## src/rtl/svc_axil_rd_arbiter.sv

```systemverilog
// Round-robin arbiter merging NUM_M AXI-Lite read subordinates onto one manager port.
// Grant order is kept in a route FIFO so in-order R beats steer back to their requester.
module svc_axil_rd_arbiter #(
  parameter int NUM_M             = 2,
  parameter int ADDR_WIDTH        = 8,
  parameter int DATA_WIDTH        = 16,
  parameter int OUTSTANDING_WIDTH = 2
) (
  input  logic                        clk,
  input  logic                        rst,
  input  logic [NUM_M-1:0]            s_axil_arvalid,
  input  logic [NUM_M*ADDR_WIDTH-1:0] s_axil_araddr,
  output logic [NUM_M-1:0]            s_axil_arready,
  output logic [NUM_M-1:0]            s_axil_rvalid,
  output logic [DATA_WIDTH-1:0]       s_axil_rdata,
  output logic [1:0]                  s_axil_rresp,
  input  logic [NUM_M-1:0]            s_axil_rready,
  output logic                        m_axil_arvalid,
  output logic [ADDR_WIDTH-1:0]       m_axil_araddr,
  input  logic                        m_axil_arready,
  input  logic                        m_axil_rvalid,
  input  logic [DATA_WIDTH-1:0]       m_axil_rdata,
  input  logic [1:0]                  m_axil_rresp,
  output logic                        m_axil_rready
);

  localparam int IdxW  = (NUM_M > 1) ? $clog2(NUM_M) : 1;
  localparam int Depth = 1 << OUTSTANDING_WIDTH;

  logic                         ar_valid_q;
  logic [ADDR_WIDTH-1:0]        ar_addr_q;
  logic [IdxW-1:0]              last_grant_q;
  logic [IdxW-1:0]              route_mem [Depth];
  logic [OUTSTANDING_WIDTH-1:0] wr_ptr_q, rd_ptr_q;
  logic [OUTSTANDING_WIDTH:0]   count_q, count_d;

  logic            ar_free, fifo_full, fifo_ne, can_grant, found, pop;
  logic [IdxW-1:0] winner, head;
  int              cand;

  assign ar_free   = !ar_valid_q || m_axil_arready;
  assign fifo_full = (count_q == (OUTSTANDING_WIDTH + 1)'(Depth));
  assign fifo_ne   = (count_q != '0);
  assign can_grant = ar_free && !fifo_full && (|s_axil_arvalid);
  assign head      = route_mem[rd_ptr_q];

  // Scan starting just after the previous winner so every requester gets a turn.
  always_comb begin
    winner = '0;
    found  = 1'b0;
    cand   = 0;
    for (int k = 1; k <= NUM_M; k++) begin
      cand = (int'(last_grant_q) + k) % NUM_M;
      if (!found && s_axil_arvalid[cand[IdxW-1:0]]) begin
        found  = 1'b1;
        winner = cand[IdxW-1:0];
      end
    end
  end

  assign s_axil_arready = can_grant ? (NUM_M'(1) << winner) : '0;
  assign m_axil_arvalid = ar_valid_q;
  assign m_axil_araddr  = ar_addr_q;

  assign m_axil_rready  = fifo_ne && s_axil_rready[head];
  assign s_axil_rvalid  = (m_axil_rvalid && fifo_ne) ? (NUM_M'(1) << head) : '0;
  assign s_axil_rdata   = m_axil_rdata;
  assign s_axil_rresp   = m_axil_rresp;
  assign pop            = m_axil_rvalid && m_axil_rready;

  always_comb begin
    count_d = count_q;
    if (can_grant && !pop) begin
      count_d = count_q + (OUTSTANDING_WIDTH + 1)'(1);
    end else if (pop && !can_grant) begin
      count_d = count_q - (OUTSTANDING_WIDTH + 1)'(1);
    end
  end

  always_ff @(posedge clk) begin
    if (rst) begin
      ar_valid_q   <= 1'b0;
      ar_addr_q    <= '0;
      last_grant_q <= IdxW'(NUM_M - 1);
      wr_ptr_q     <= '0;
      rd_ptr_q     <= '0;
      count_q      <= '0;
    end else begin
      if (can_grant) begin
        ar_valid_q   <= 1'b1;
        ar_addr_q    <= s_axil_araddr[winner*ADDR_WIDTH +: ADDR_WIDTH];
        last_grant_q <= winner;
        wr_ptr_q     <= wr_ptr_q + OUTSTANDING_WIDTH'(1);
      end else if (m_axil_arready) begin
        ar_valid_q <= 1'b0;
      end
      if (pop) begin
        rd_ptr_q <= rd_ptr_q + OUTSTANDING_WIDTH'(1);
      end
      count_q <= count_d;
    end
  end

  // Storage only; validity is tracked by count_q, so no reset is needed.
  always_ff @(posedge clk) begin
    if (can_grant) begin
      route_mem[wr_ptr_q] <= winner;
    end
  end

endmodule

```

## config.mk

```make
export PLATFORM = ihp-sg13g2
export DESIGN_NAME = svc_axil_rd_arbiter
export DESIGN_NICKNAME = d
export VERILOG_FILES = /design/src/rtl/svc_axil_rd_arbiter.sv
export SDC_FILE = /design/constraint.sdc
export NUM_CORES = 1
export LEC_CHECK = 0
export ABC_CLOCK_PERIOD_IN_PS = 1600
export BUFFER_PORTS_ARGS = -buffer_cell sg13g2_buf_4
export CELL_PAD_IN_SITES_DETAIL_PLACEMENT = 1
export CELL_PAD_IN_SITES_GLOBAL_PLACEMENT = 2
export CORE_ASPECT_RATIO = 1.4
export CORE_MARGIN = 35
export CORE_UTILIZATION = 31
export CTS_BUF_LIST = sg13g2_buf_8
export DETAILED_ROUTE_END_ITERATION = 12
export PLACE_DENSITY_LB_ADDON = 0.1
export SYNTH_ARGS = -nofsm -noshare
export SYNTH_HDL_FRONTEND = slang
export SYNTH_SLANG_ARGS = --single-unit
```

## constraint.sdc

```tcl
create_clock -name clk -period 1.6 [get_ports clk]
set_input_delay 0.32 -clock clk [delete_from_list [all_inputs] [get_ports clk]]
set_output_delay 0.32 -clock clk [all_outputs]
set_load 0.03 [all_outputs]
```

## Word level (Yosys, flattened, before mapping)

Memory sizes are Yosys's and may differ from the RTL's. A register that Yosys moved wholly into a read port is not among the register bits.
Cells that the tools add are included.

| storage, ports and cells | value |
|---|---|
| register bits after elaboration | 17 |
| memory bits (writable) | 4 |
| input port bits | 42 |
| output and inout port bits | 32 |
| logic and storage cells | 57 |
| memories kept | 1 |

| operators by class | value |
|---|---|
| add/subtract/negate cells | 6 |
| order comparisons | 3 |
| equality and inequality tests | 1 |
| shift operators | 3 |
| muxes and demuxes | 19 |
| reduce and logical (&&, ||, !) cells | 18 |

Memories:

| name | depth | width | rd ports | clocked after Yosys merged registers in | write ports | RTL line | source |
|---|---|---|---|---|---|---|---|
| route_mem | 4 | 1 | 1 | 1 | 1 | 33 | `logic [IdxW-1:0] route_mem [Depth];` |

Operators by type and width:

| kind | number |
|---|---|
| indexed part select 16 x 5 -> 8 bit | 1 |
| 2-to-1 mux 1 bit | 13 |
| logical AND 1 bit | 8 |
| 2-to-1 mux 2 bit | 4 |
| less-than comparator 1 x 2 -> 1 bit (second input constant) | 3 |
| 2-to-1 mux 3 bit | 2 |
| zero test 1 bit | 5 |
| adder 2 x 1 -> 2 bit (second input constant) | 2 |
| nonzero test 2 bit | 2 |
| left shift 1 x 1 -> 2 bit (first input constant) | 2 |
| adder 3 x 1 -> 3 bit (second input constant) | 1 |
| == test 3 bit (second input constant) | 1 |
| nonzero test 3 bit | 1 |
| subtractor 3 x 1 -> 3 bit (second input constant) | 1 |
| adder 1 bit (second input constant) | 2 |
| OR reduction 2 bit | 1 |
| logical OR 1 bit | 1 |

## Depth between registers and ports, before layout

Gate-level depths: netlist (run 1).

| depth | value |
|---|---|
| depth after elaboration | 9 |
| depth in mapped cells | 6 |
| depth with buffers taken out | 5 |

## Worst setup path before layout (run 1)

Ideal clock, no wire load.

| timing path | value |
|---|---|
| path type | input -> output |
| start point | in m_axil_arready |
| end point | out s_axil_arready[0] |
| arrival time | 0.972 ns |
| data required time | 1.280 ns |
| path slack | 0.308 ns |
| cell stages on the path | 5 |
| path buffers | 1 |
| path through | inv_2 > a22oi_1 > nand2b_1 > buf_2 > nor2_1 |

| on the way | value |
|---|---|
| cells in the longest elaborated chain, start to end | 4 |

RTL lines:

| what | RTL line | source |
|---|---|---|
| start: declaration | 20 | `input logic m_axil_arready,` |
| logical OR 1 bit | 41 | `assign ar_free = !ar_valid_q \|\| m_axil_arready;` |
| logical AND 1 bit (2 in series) | 44 | `assign can_grant = ar_free && !fifo_full && (\|s_axil_arvalid);` |
| 2-to-1 mux 2 bit | 61 | `assign s_axil_arready = can_grant ? (NUM_M'(1) << winner) : '0;` |
| end: declaration | 13 | `output logic [NUM_M-1:0] s_axil_arready,` |

Every way passes these cells.

## Final worst setup path (run 1)

| timing path | value |
|---|---|
| start point | reg count_q[0] |
| end point | mem route_mem[1] (netlist bit) |

| on the way | value |
|---|---|
| cells in the longest elaborated chain, start to end | 6 |

RTL lines:

| what | RTL line | source |
|---|---|---|
| start: declaration | 35 | `logic [OUTSTANDING_WIDTH:0] count_q, count_d;` |
| start signal: assignment | 100 | `count_q <= count_d;` |
| == test 3 bit | 42 | `assign fifo_full = (count_q == (OUTSTANDING_WIDTH + 1)'(Depth));` |
| zero test 1 bit | 44 |  |
| logical AND 1 bit (2 in series) | 44 |  |
| 2-to-1 mux 1 bit | 106 | `if (can_grant) begin` |
| 2-to-1 mux 1 bit (implied by the code) | 107 | `route_mem[wr_ptr_q] <= winner;` |
| end: declaration | 33 |  |

Every way passes these cells.

==> results of run 1 <==
## placed cells by master, fill, tap and decap left out, types with 5 or more instances in the layout
cell type / netlist / layout
sg13g2_a22oi_1: 5 / 5
sg13g2_buf_1: 21 / 7
sg13g2_buf_4: 0 / 38
sg13g2_buf_8: 0 / 5
sg13g2_dfrbpq_1: 23 / 23
sg13g2_mux2_1: 16 / 16
sg13g2_nor2_1: 22 / 22
sg13g2_nor2b_1: 8 / 8
sg13g2_nor3_1: 5 / 5
sg13g2_tiehi: 1 / 23
## registers in the layout, indices dropped and copies added (netlist names), named ones only
signal and cells:
m_axil_araddr 8, m_axil_arvalid 1, rd_ptr_q 2, count_q 3
wr_ptr_q 2, route_mem 4, last_grant_q 1
## cells by family after synthesis
logic type / synth area share [%]
compound gates: 4.62
xor+xnor: 3.76
buf+inv: 8.15
flops: 48.7
mux: 15.0
other cells: 0.314
simple gates: 19.4
## where the power goes
part	switching (W)	total [W]	internal (W)
clock network	0.000149	0.000382	0.000232
registers	0.0000730	0.00103	0.000961
logic	0.000253	0.000542	0.000288
## layer usage
layer   wire [um]  vias to the layer above
Metal5          0                        -
Metal4          0                        0
Metal2       3150                      411
Metal1          -                      533
Metal3       2070                        0
## synthesized netlist by cell type (2+ instances only)
cell type        count  share of area [%]
sg13g2_a22oi_1       5                2.3
sg13g2_inv_1         2               0.47
sg13g2_xor2_1        3                1.9
sg13g2_nand3_1       3                1.2
sg13g2_nor2_1       22                6.9
sg13g2_xnor2_1       3                1.9
sg13g2_dfrbpq_1     23                 49
sg13g2_a221oi_1      2                1.3
sg13g2_nor2_2        3                1.4
sg13g2_nor3_1        5                2.0
sg13g2_nand2_2       2               0.94
sg13g2_buf_2         2               0.78
sg13g2_buf_1        21                6.6
sg13g2_nor2b_1       8                3.1
sg13g2_and2_1        2               0.78
sg13g2_nand2b_1      2               0.78
sg13g2_mux2_1       16                 13
## area by class of cell
cell class                      count  area (um2)  area share [%]
Inverter                            3        18.1           0.599
Tie cell                           23         167            5.51
Clock buffer                        5         118            3.89
Timing Repair Buffer               45         602            19.9
Multi-Input combinational cell     85         992            32.8
Clock inverter                      1        5.44           0.180
Sequential cell                    23        1130            37.2
## through the flow
stage                     cells  util, %  power, W  hold WS [ns]
after floorplan             157        -   0.00142         0.298
after detailed placement    179     40.5   0.00160         0.312
after CTS                   185     42.3   0.00199         0.320
after global routing        185     42.3   0.00206         0.328
after global placement      179     40.5   0.00158         0.310
final                       185     42.3   0.00196         0.316
## worst max path at each step
stage,start,to,slack [ns],cells after the start
after floorplan,m_axil_arready,s_axil_arready[0],0.31,5
after global placement,m_axil_arready,route_mem[1],0.16,7
after detailed placement,m_axil_arready,route_mem[1],0.11,7
after CTS,count_q[0],route_mem[1],0.21,6
after global routing,count_q[0],route_mem[1],0.14,6
final,count_q[0],route_mem[1],0.22,6
==> impl_metrics.py, run 1 <==
metrics = {
    "outcome": {
        "outcome": "complete, no violations",
    },
    "clock_tree": {
        "cts_max_level": 2,
        "cts.clk_slew.worst_paths_ns": 0.03,
        "post_cts.repair.setup_buffers": 0,
        "cts_buffers": 5,
        "clk_latency_worst_skew_pair_ns": 0.15,
        "tritoncts": "done",
        "ctsRootBufferMaster": "sg13g2_buf_8",
        "postCtsHoldBufs": 0,
        "clock_sink_count": 23,
        "cts.path.max_buffers": 2,
        "ctsResizeCount": 0,
    },
    "timing": {
        "pins_over_their_fanout_limit": 0,
        "fmax_ghz": 0.722,
        "worst_clock_skew_ns": 0.00346,
        "fin_crit_ns": 1.38,
        "final-hold-violation-count": 0,
        "finalMaxSlewViolations": 0,
        "tns_ns": 0,
        "final_critical_path_setup_slack_ns": 0.215,
        "tightest_slew_ns": 0.442,
        "grt_setup_unrepaired": "false",
        "period_utilisation_layout_pct": 86.5,
        "setup_viol": 0,
        "worst_slew_margin_rel_pct": 82.4,
    },
    "routing": {
        "avgViaCountPerCell": 5.10,
        "route.final.wire_length_mm": 5.22,
        "drt-pass1-iter-count": 3,
        "route.detailed.drc": 0,
        "post_drt_wl_per_cell_um": 28.2,
        "antenna_violating_nets_post_route": 0,
        "drt-initial-drc-count": 47,
        "via_count": 944,
    },
    "layout": {
        "diodes": 0,
        "syn_to_final_growth_pct": 30.9,
        "post_route_cells_drive_above_1_share_pct": 28.1,
        "fillers": 501,
        "fin_nets": 228,
        "fin_area_mm2": 0.00303,
    },
    "die": {
        "fp.dieW_um": 143,
        "dieHeight_um": 172,
        "pin_count": 74,
        "die_area_mm2": 0.0246,
        "fp.coreArea_mm2": 0.00717,
        "floorplan.tapcells": 0,
        "rows": 26,
        "floorplan.initialDensity_pct": 32.3,
    },
    "worst_setup_path": {
        "timing.reg2reg.worst_path_depth": 6,
        "critical_path.top_delay_family": "compound AO/OA/AOI/OAI gates",
        "setup.worst_path.start_class": "flip-flop",
        "critical_path.endpoint_type": "flip-flop",
        "timing.critical_path.cells": "nor2_2, a221oi_1, buf_4, nand2_2, nor2_2, mux2_1",
        "critical_path_class": "reg -> reg",
        "delay_of_the_slowest_cell_on_the_worst_path_ns": 0.38,
        "critPathArrivalTime_ns": 1.41,
        "critPathMaxFanout": 8,
        "cpMostUsedCell": "sg13g2_nor2_2",
        "slowest_stage": "sg13g2_a221oi_1",
        "rr_endpoint": "route_mem[1]",
        "timing.critical_path.buf_inv": 1,
        "r2r_setup_slack_ns": 0.22,
        "launching_point_of_the_worst_reg2reg_path": "count_q[0]",
        "worstPathRequired_ns": 1.63,
    },
    "power": {
        "ir_worst_vdd_uv": 3630,
        "leakage_dissipation_nw": 261,
        "power_density_mw_per_mm2": 646,
    },
    "worst_hold_path": {
        "min-delay-start": "route_mem[0]",
        "min_delay_path_depth": 1,
        "class_of_the_worst_hold_path": "reg -> reg",
        "worstHoldEndpoint": "route_mem[0]",
    },
    "global_route": {
        "grt_antenna_before_repair": 0,
        "globalRoute.busiestLayer": "Metal2",
        "grt_pass1_vias": 1049,
        "grt.metal2_usage_pct": 8.05,
        "grt_pass1_wl_mm": 7.59,
        "grt_usage_pct": 3.02,
        "grt_start_max_net_pins": 9,
        "globalRoutemetal4Util_pct": 0,
        "metal3_usage_pct": 4.44,
        "final_global_route_overflow_total": 0,
    },
    "synthesis": {
        "synth.distinct_cells": 28,
        "synth_cells": 135,
        "synth_seq_area_share_pct": 48.7,
        "synth_flop_cell": "sg13g2_dfrbpq_1",
        "synthesis.yosys.warnings": 1,
        "avgSynthCellArea_um2": 17.1,
        "postSynthRegisterBits": 23,
        "netlist_area_mm2": 0.00232,
    },
    "run": {
        "max-cap-violations": 0,
    },
    "placed_design": {
        "postPlaceCellArea_mm2": 0.00291,
        "place_congestion": 0.528,
        "post-dp-hpwl_mm": 4.42,
        "detailedPlace.worstSlack_ns": 0.114,
        "io_buffers": 37,
    },
}
(Power assumes the default switching activity.)
==> run 2: changes to the inputs <==
--- a/config.mk
+++ b/config.mk
@@ -5,13 +5,14 @@
 export SDC_FILE = /design/constraint.sdc
 export NUM_CORES = 1
 export LEC_CHECK = 0
+export ABC_AREA = 1
 export ABC_CLOCK_PERIOD_IN_PS = 1600
 export BUFFER_PORTS_ARGS = -buffer_cell sg13g2_buf_4
 export CELL_PAD_IN_SITES_DETAIL_PLACEMENT = 1
 export CELL_PAD_IN_SITES_GLOBAL_PLACEMENT = 2
 export CORE_ASPECT_RATIO = 1.4
 export CORE_MARGIN = 35
-export CORE_UTILIZATION = 31
+export CORE_UTILIZATION = 29
 export CTS_BUF_LIST = sg13g2_buf_8
 export DETAILED_ROUTE_END_ITERATION = 12
 export PLACE_DENSITY_LB_ADDON = 0.1
==> impl_metrics.py, run 2 <==
metrics = {
    "clock_tree": {
        "cts.clk_slew.worst_paths_ns": 0.03,
        "postCtsHoldBufs": 0,
        "cts_buffers": 5,
        "clock_sink_count": 23,
        "cts_max_level": 2,
        "cts.path.max_buffers": 2,
        "clk_latency_worst_skew_pair_ns": 0.14,
        "ctsResizeCount": 0,
        "tritoncts": "done",
        "post_cts.repair.setup_buffers": 0,
        "ctsRootBufferMaster": "sg13g2_buf_8",
    },
    "routing": {
        "drt-pass1-iter-count": 4,
        "route.final.wire_length_mm": 5.53,
        "route.detailed.drc": 0,
        "drt-initial-drc-count": 20,
        "antenna_violating_nets_post_route": 0,
        "via_count": 1115,
        "route.metal4.wl_um": 33,
        "avgViaCountPerCell": 5.28,
        "metal3RoutedLength_mm": 2.52,
        "post_drt_wl_per_cell_um": 26.2,
        "routedLengthmetal2_mm": 2.98,
    },
    "outcome": {
        "outcome": "complete, no violations",
    },
    "die": {
        "dieHeight_um": 175,
        "pin_count": 74,
        "fp.dieW_um": 145,
        "rows": 27,
        "die_area_mm2": 0.0254,
        "floorplan.tapcells": 0,
        "fp.coreArea_mm2": 0.00764,
        "floorplan.initialDensity_pct": 29.9,
    },
    "worst_setup_path": {
        "rr_endpoint": "count_q[1]",
        "critical_path.endpoint_type": "primary output",
        "setup.worst_path.start_class": "flip-flop",
        "critical_path_class": "reg -> out",
        "timing.reg2reg.worst_path_depth": 8,
        "worstPathRequired_ns": 1.28,
        "critPathMaxFanout": 4,
        "critPathArrivalTime_ns": 0.99,
        "timing.critical_path.cells": "inv_4, nand2_1, nand3_1, nand3_1, nand2_2, a21oi_1, buf_4",
        "slowest_stage": "sg13g2_dfrbpq_1",
        "cpMostUsedCell": "sg13g2_nand3_1",
        "endpoint_of_the_most_critical_setup_path": "m_axil_rready",
        "delay_of_the_slowest_cell_on_the_worst_path_ns": 0.22,
        "r2r_setup_slack_ns": 0.45,
        "launching_point_of_the_worst_reg2reg_path": "count_q[0]",
    },
    "synthesis": {
        "post-synth-top-area-cell": "sg13g2_dfrbpq_1",
        "synth.distinct_cells": 23,
        "synth_flop_cell": "sg13g2_dfrbpq_1",
        "synth_top_cell_area_share_pct": 49.3,
        "netlist_area_mm2": 0.00229,
        "synthMostInstantiatedCell": "sg13g2_nand2_1",
        "synthesis.yosys.warnings": 1,
        "postSynthRegisterBits": 23,
        "post_synth_main_area_contributors": "sg13g2_dfrbpq_1 (49%), sg13g2_nand2_1 (7.6%), sg13g2_a21oi_1 (7.5%), sg13g2_buf_1 (6.0%), sg13g2_nand3_1 (4.8%)",
        "synth_cells": 161,
        "avgSynthCellArea_um2": 14.2,
        "ys_top_cells_by_count": "sg13g2_nand2_1 (24), sg13g2_dfrbpq_1 (23), sg13g2_a21oi_1 (19), sg13g2_buf_1 (19), sg13g2_inv_1 (14)",
        "synth_seq_area_share_pct": 49.3,
    },
    "global_route": {
        "grt_start_max_net_pins": 9,
        "grt_pass1_vias": 1284,
        "grt_usage_pct": 3.05,
        "final_global_route_overflow_total": 0,
        "grt_pass1_wl_mm": 8.41,
        "grt_antenna_before_repair": 0,
    },
    "timing": {
        "final-hold-violation-count": 0,
        "finalMaxSlewViolations": 0,
        "tightest_slew_ns": 0.179,
        "pins_over_their_fanout_limit": 0,
        "grt_setup_unrepaired": "false",
        "worst_clock_skew_ns": 0.00144,
        "fin_crit_ns": 1.31,
        "setup_viol": 0,
        "tns_ns": 0,
        "period_utilisation_layout_pct": 81.6,
        "fmax_ghz": 0.766,
        "worst_slew_margin_rel_pct": 92.9,
    },
    "placed_design": {
        "post-dp-hpwl_mm": 4.69,
        "io_buffers": 37,
        "post_place_cells": 205,
        "place_congestion": 0.526,
    },
    "power": {
        "ir_worst_vdd_uv": 3990,
        "power_density_mw_per_mm2": 640,
        "leakage_dissipation_nw": 286,
    },
    "layout": {
        "layout_commonest_cell": "sg13g2_buf_4",
        "diodes": 0,
        "post_route_cells_drive_above_1_share_pct": 26.1,
        "syn_to_final_growth_pct": 30.7,
        "stdcell_count": 211,
        "fin_nets": 254,
        "commonest_cells_after_routing_fill_and_taps_aside": "sg13g2_buf_4 (37), sg13g2_nand2_1 (24), sg13g2_dfrbpq_1 (23), sg13g2_tiehi (23), sg13g2_a21oi_1 (19)",
        "flip_flop_count_of_the_largest_register_all_copies_and_words_added": 8,
    },
    "worst_hold_path": {
        "class_of_the_worst_hold_path": "reg -> reg",
    },
    "run": {
        "max-cap-violations": 0,
    },
}
==> run 2: cell types whose count changed after synthesis, sizes merged, moves of 2 or more <==
cell / delta
xor2: -3
xnor2: -2
inv: +13
nand3: +9
buf: -2
mux2: -17
a221oi: -2
nand2: +26
o21ai: +10
nor2b: -3
and2: -2
nor2: -14
a21oi: +18
==> run 2: how the worst min path moves through the flow <==
| stage | endpoint | slack, ns | depth (start not counted) | startpoint |
|---|---|---|---|---|
| after CTS | route_mem[3] | 0.30 | 2 | route_mem[3] |
| after detailed placement | route_mem[3] | 0.29 | 2 | route_mem[3] |
| after global placement | route_mem[2] | 0.28 | 2 | route_mem[2] |
| final | route_mem[3] | 0.29 | 2 | route_mem[3] |
| after global routing | route_mem[3] | 0.32 | 2 | route_mem[3] |
| after floorplan | route_mem[3] | 0.27 | 2 | route_mem[3] |
==> run 2: routing by layer <==
metal   share of wire (%)  vias up  global-route usage [%]
Metal2                 54      502                    7.11
Metal4               0.60        0                       0
Metal5                  0        -                       0
Metal3                 46        6                    5.26
Metal1                  -      607                       -
==> run 2: per-stage QoR <==
step	hold slack (ns)	util, %	instance area [um2]	setup WS (ns)	total power, W
global route	0.319	39.1	2990	0.181	0.00203
global placement	0.283	37.5	2860	0.349	0.00154
detailed placement	0.287	37.5	2860	0.305	0.00156
floorplan	0.268	-	2450	0.388	0.00138
CTS	0.296	39.1	2990	0.272	0.00194
finish	0.293	39.1	2990	0.294	0.00191
==> run 2: worst max-delay path: cells and delay by family, from the launching register on <==
family	cells	cell delay, ns
compound gates	1	0.08
buf+inv	2	0.17
flops	1	0.22
simple gates	4	0.38
==> run 2: kinds of logic (layout without fill, tap and decap cells) <==
| logic type | Yosys count | in the layout | synth area share (%) |
|---|---|---|---|
| AO/OA/AOI/OAI | 35 | 35 | 14.5 |
| XOR/XNOR | 1 | 1 | 0.635 |
| buffers and inverters | 37 | 65 | 11.2 |
| flip-flops | 23 | 23 | 49.3 |
| other | 1 | 23 | 0.317 |
| AND/OR/NAND/NOR | 64 | 64 | 24.0 |
==> run 2: area by class of cell <==
class                   count  area (um2)
tie cells                  23         167
repair buffers             43         581
clock buffers               5         118
flip-flops and latches     23        1130
clock inverters             1        5.44
inverters                  16        94.3
multi-input cells         100         896
fillers                   574        4650
==> run 2: power breakdown <==
part | switching, W | internal [W]
clock | 0.000147 | 0.000232
sequential | 0.0000554 | 0.000956
combinational | 0.000310 | 0.000212
total | 0.000512 | 0.00140
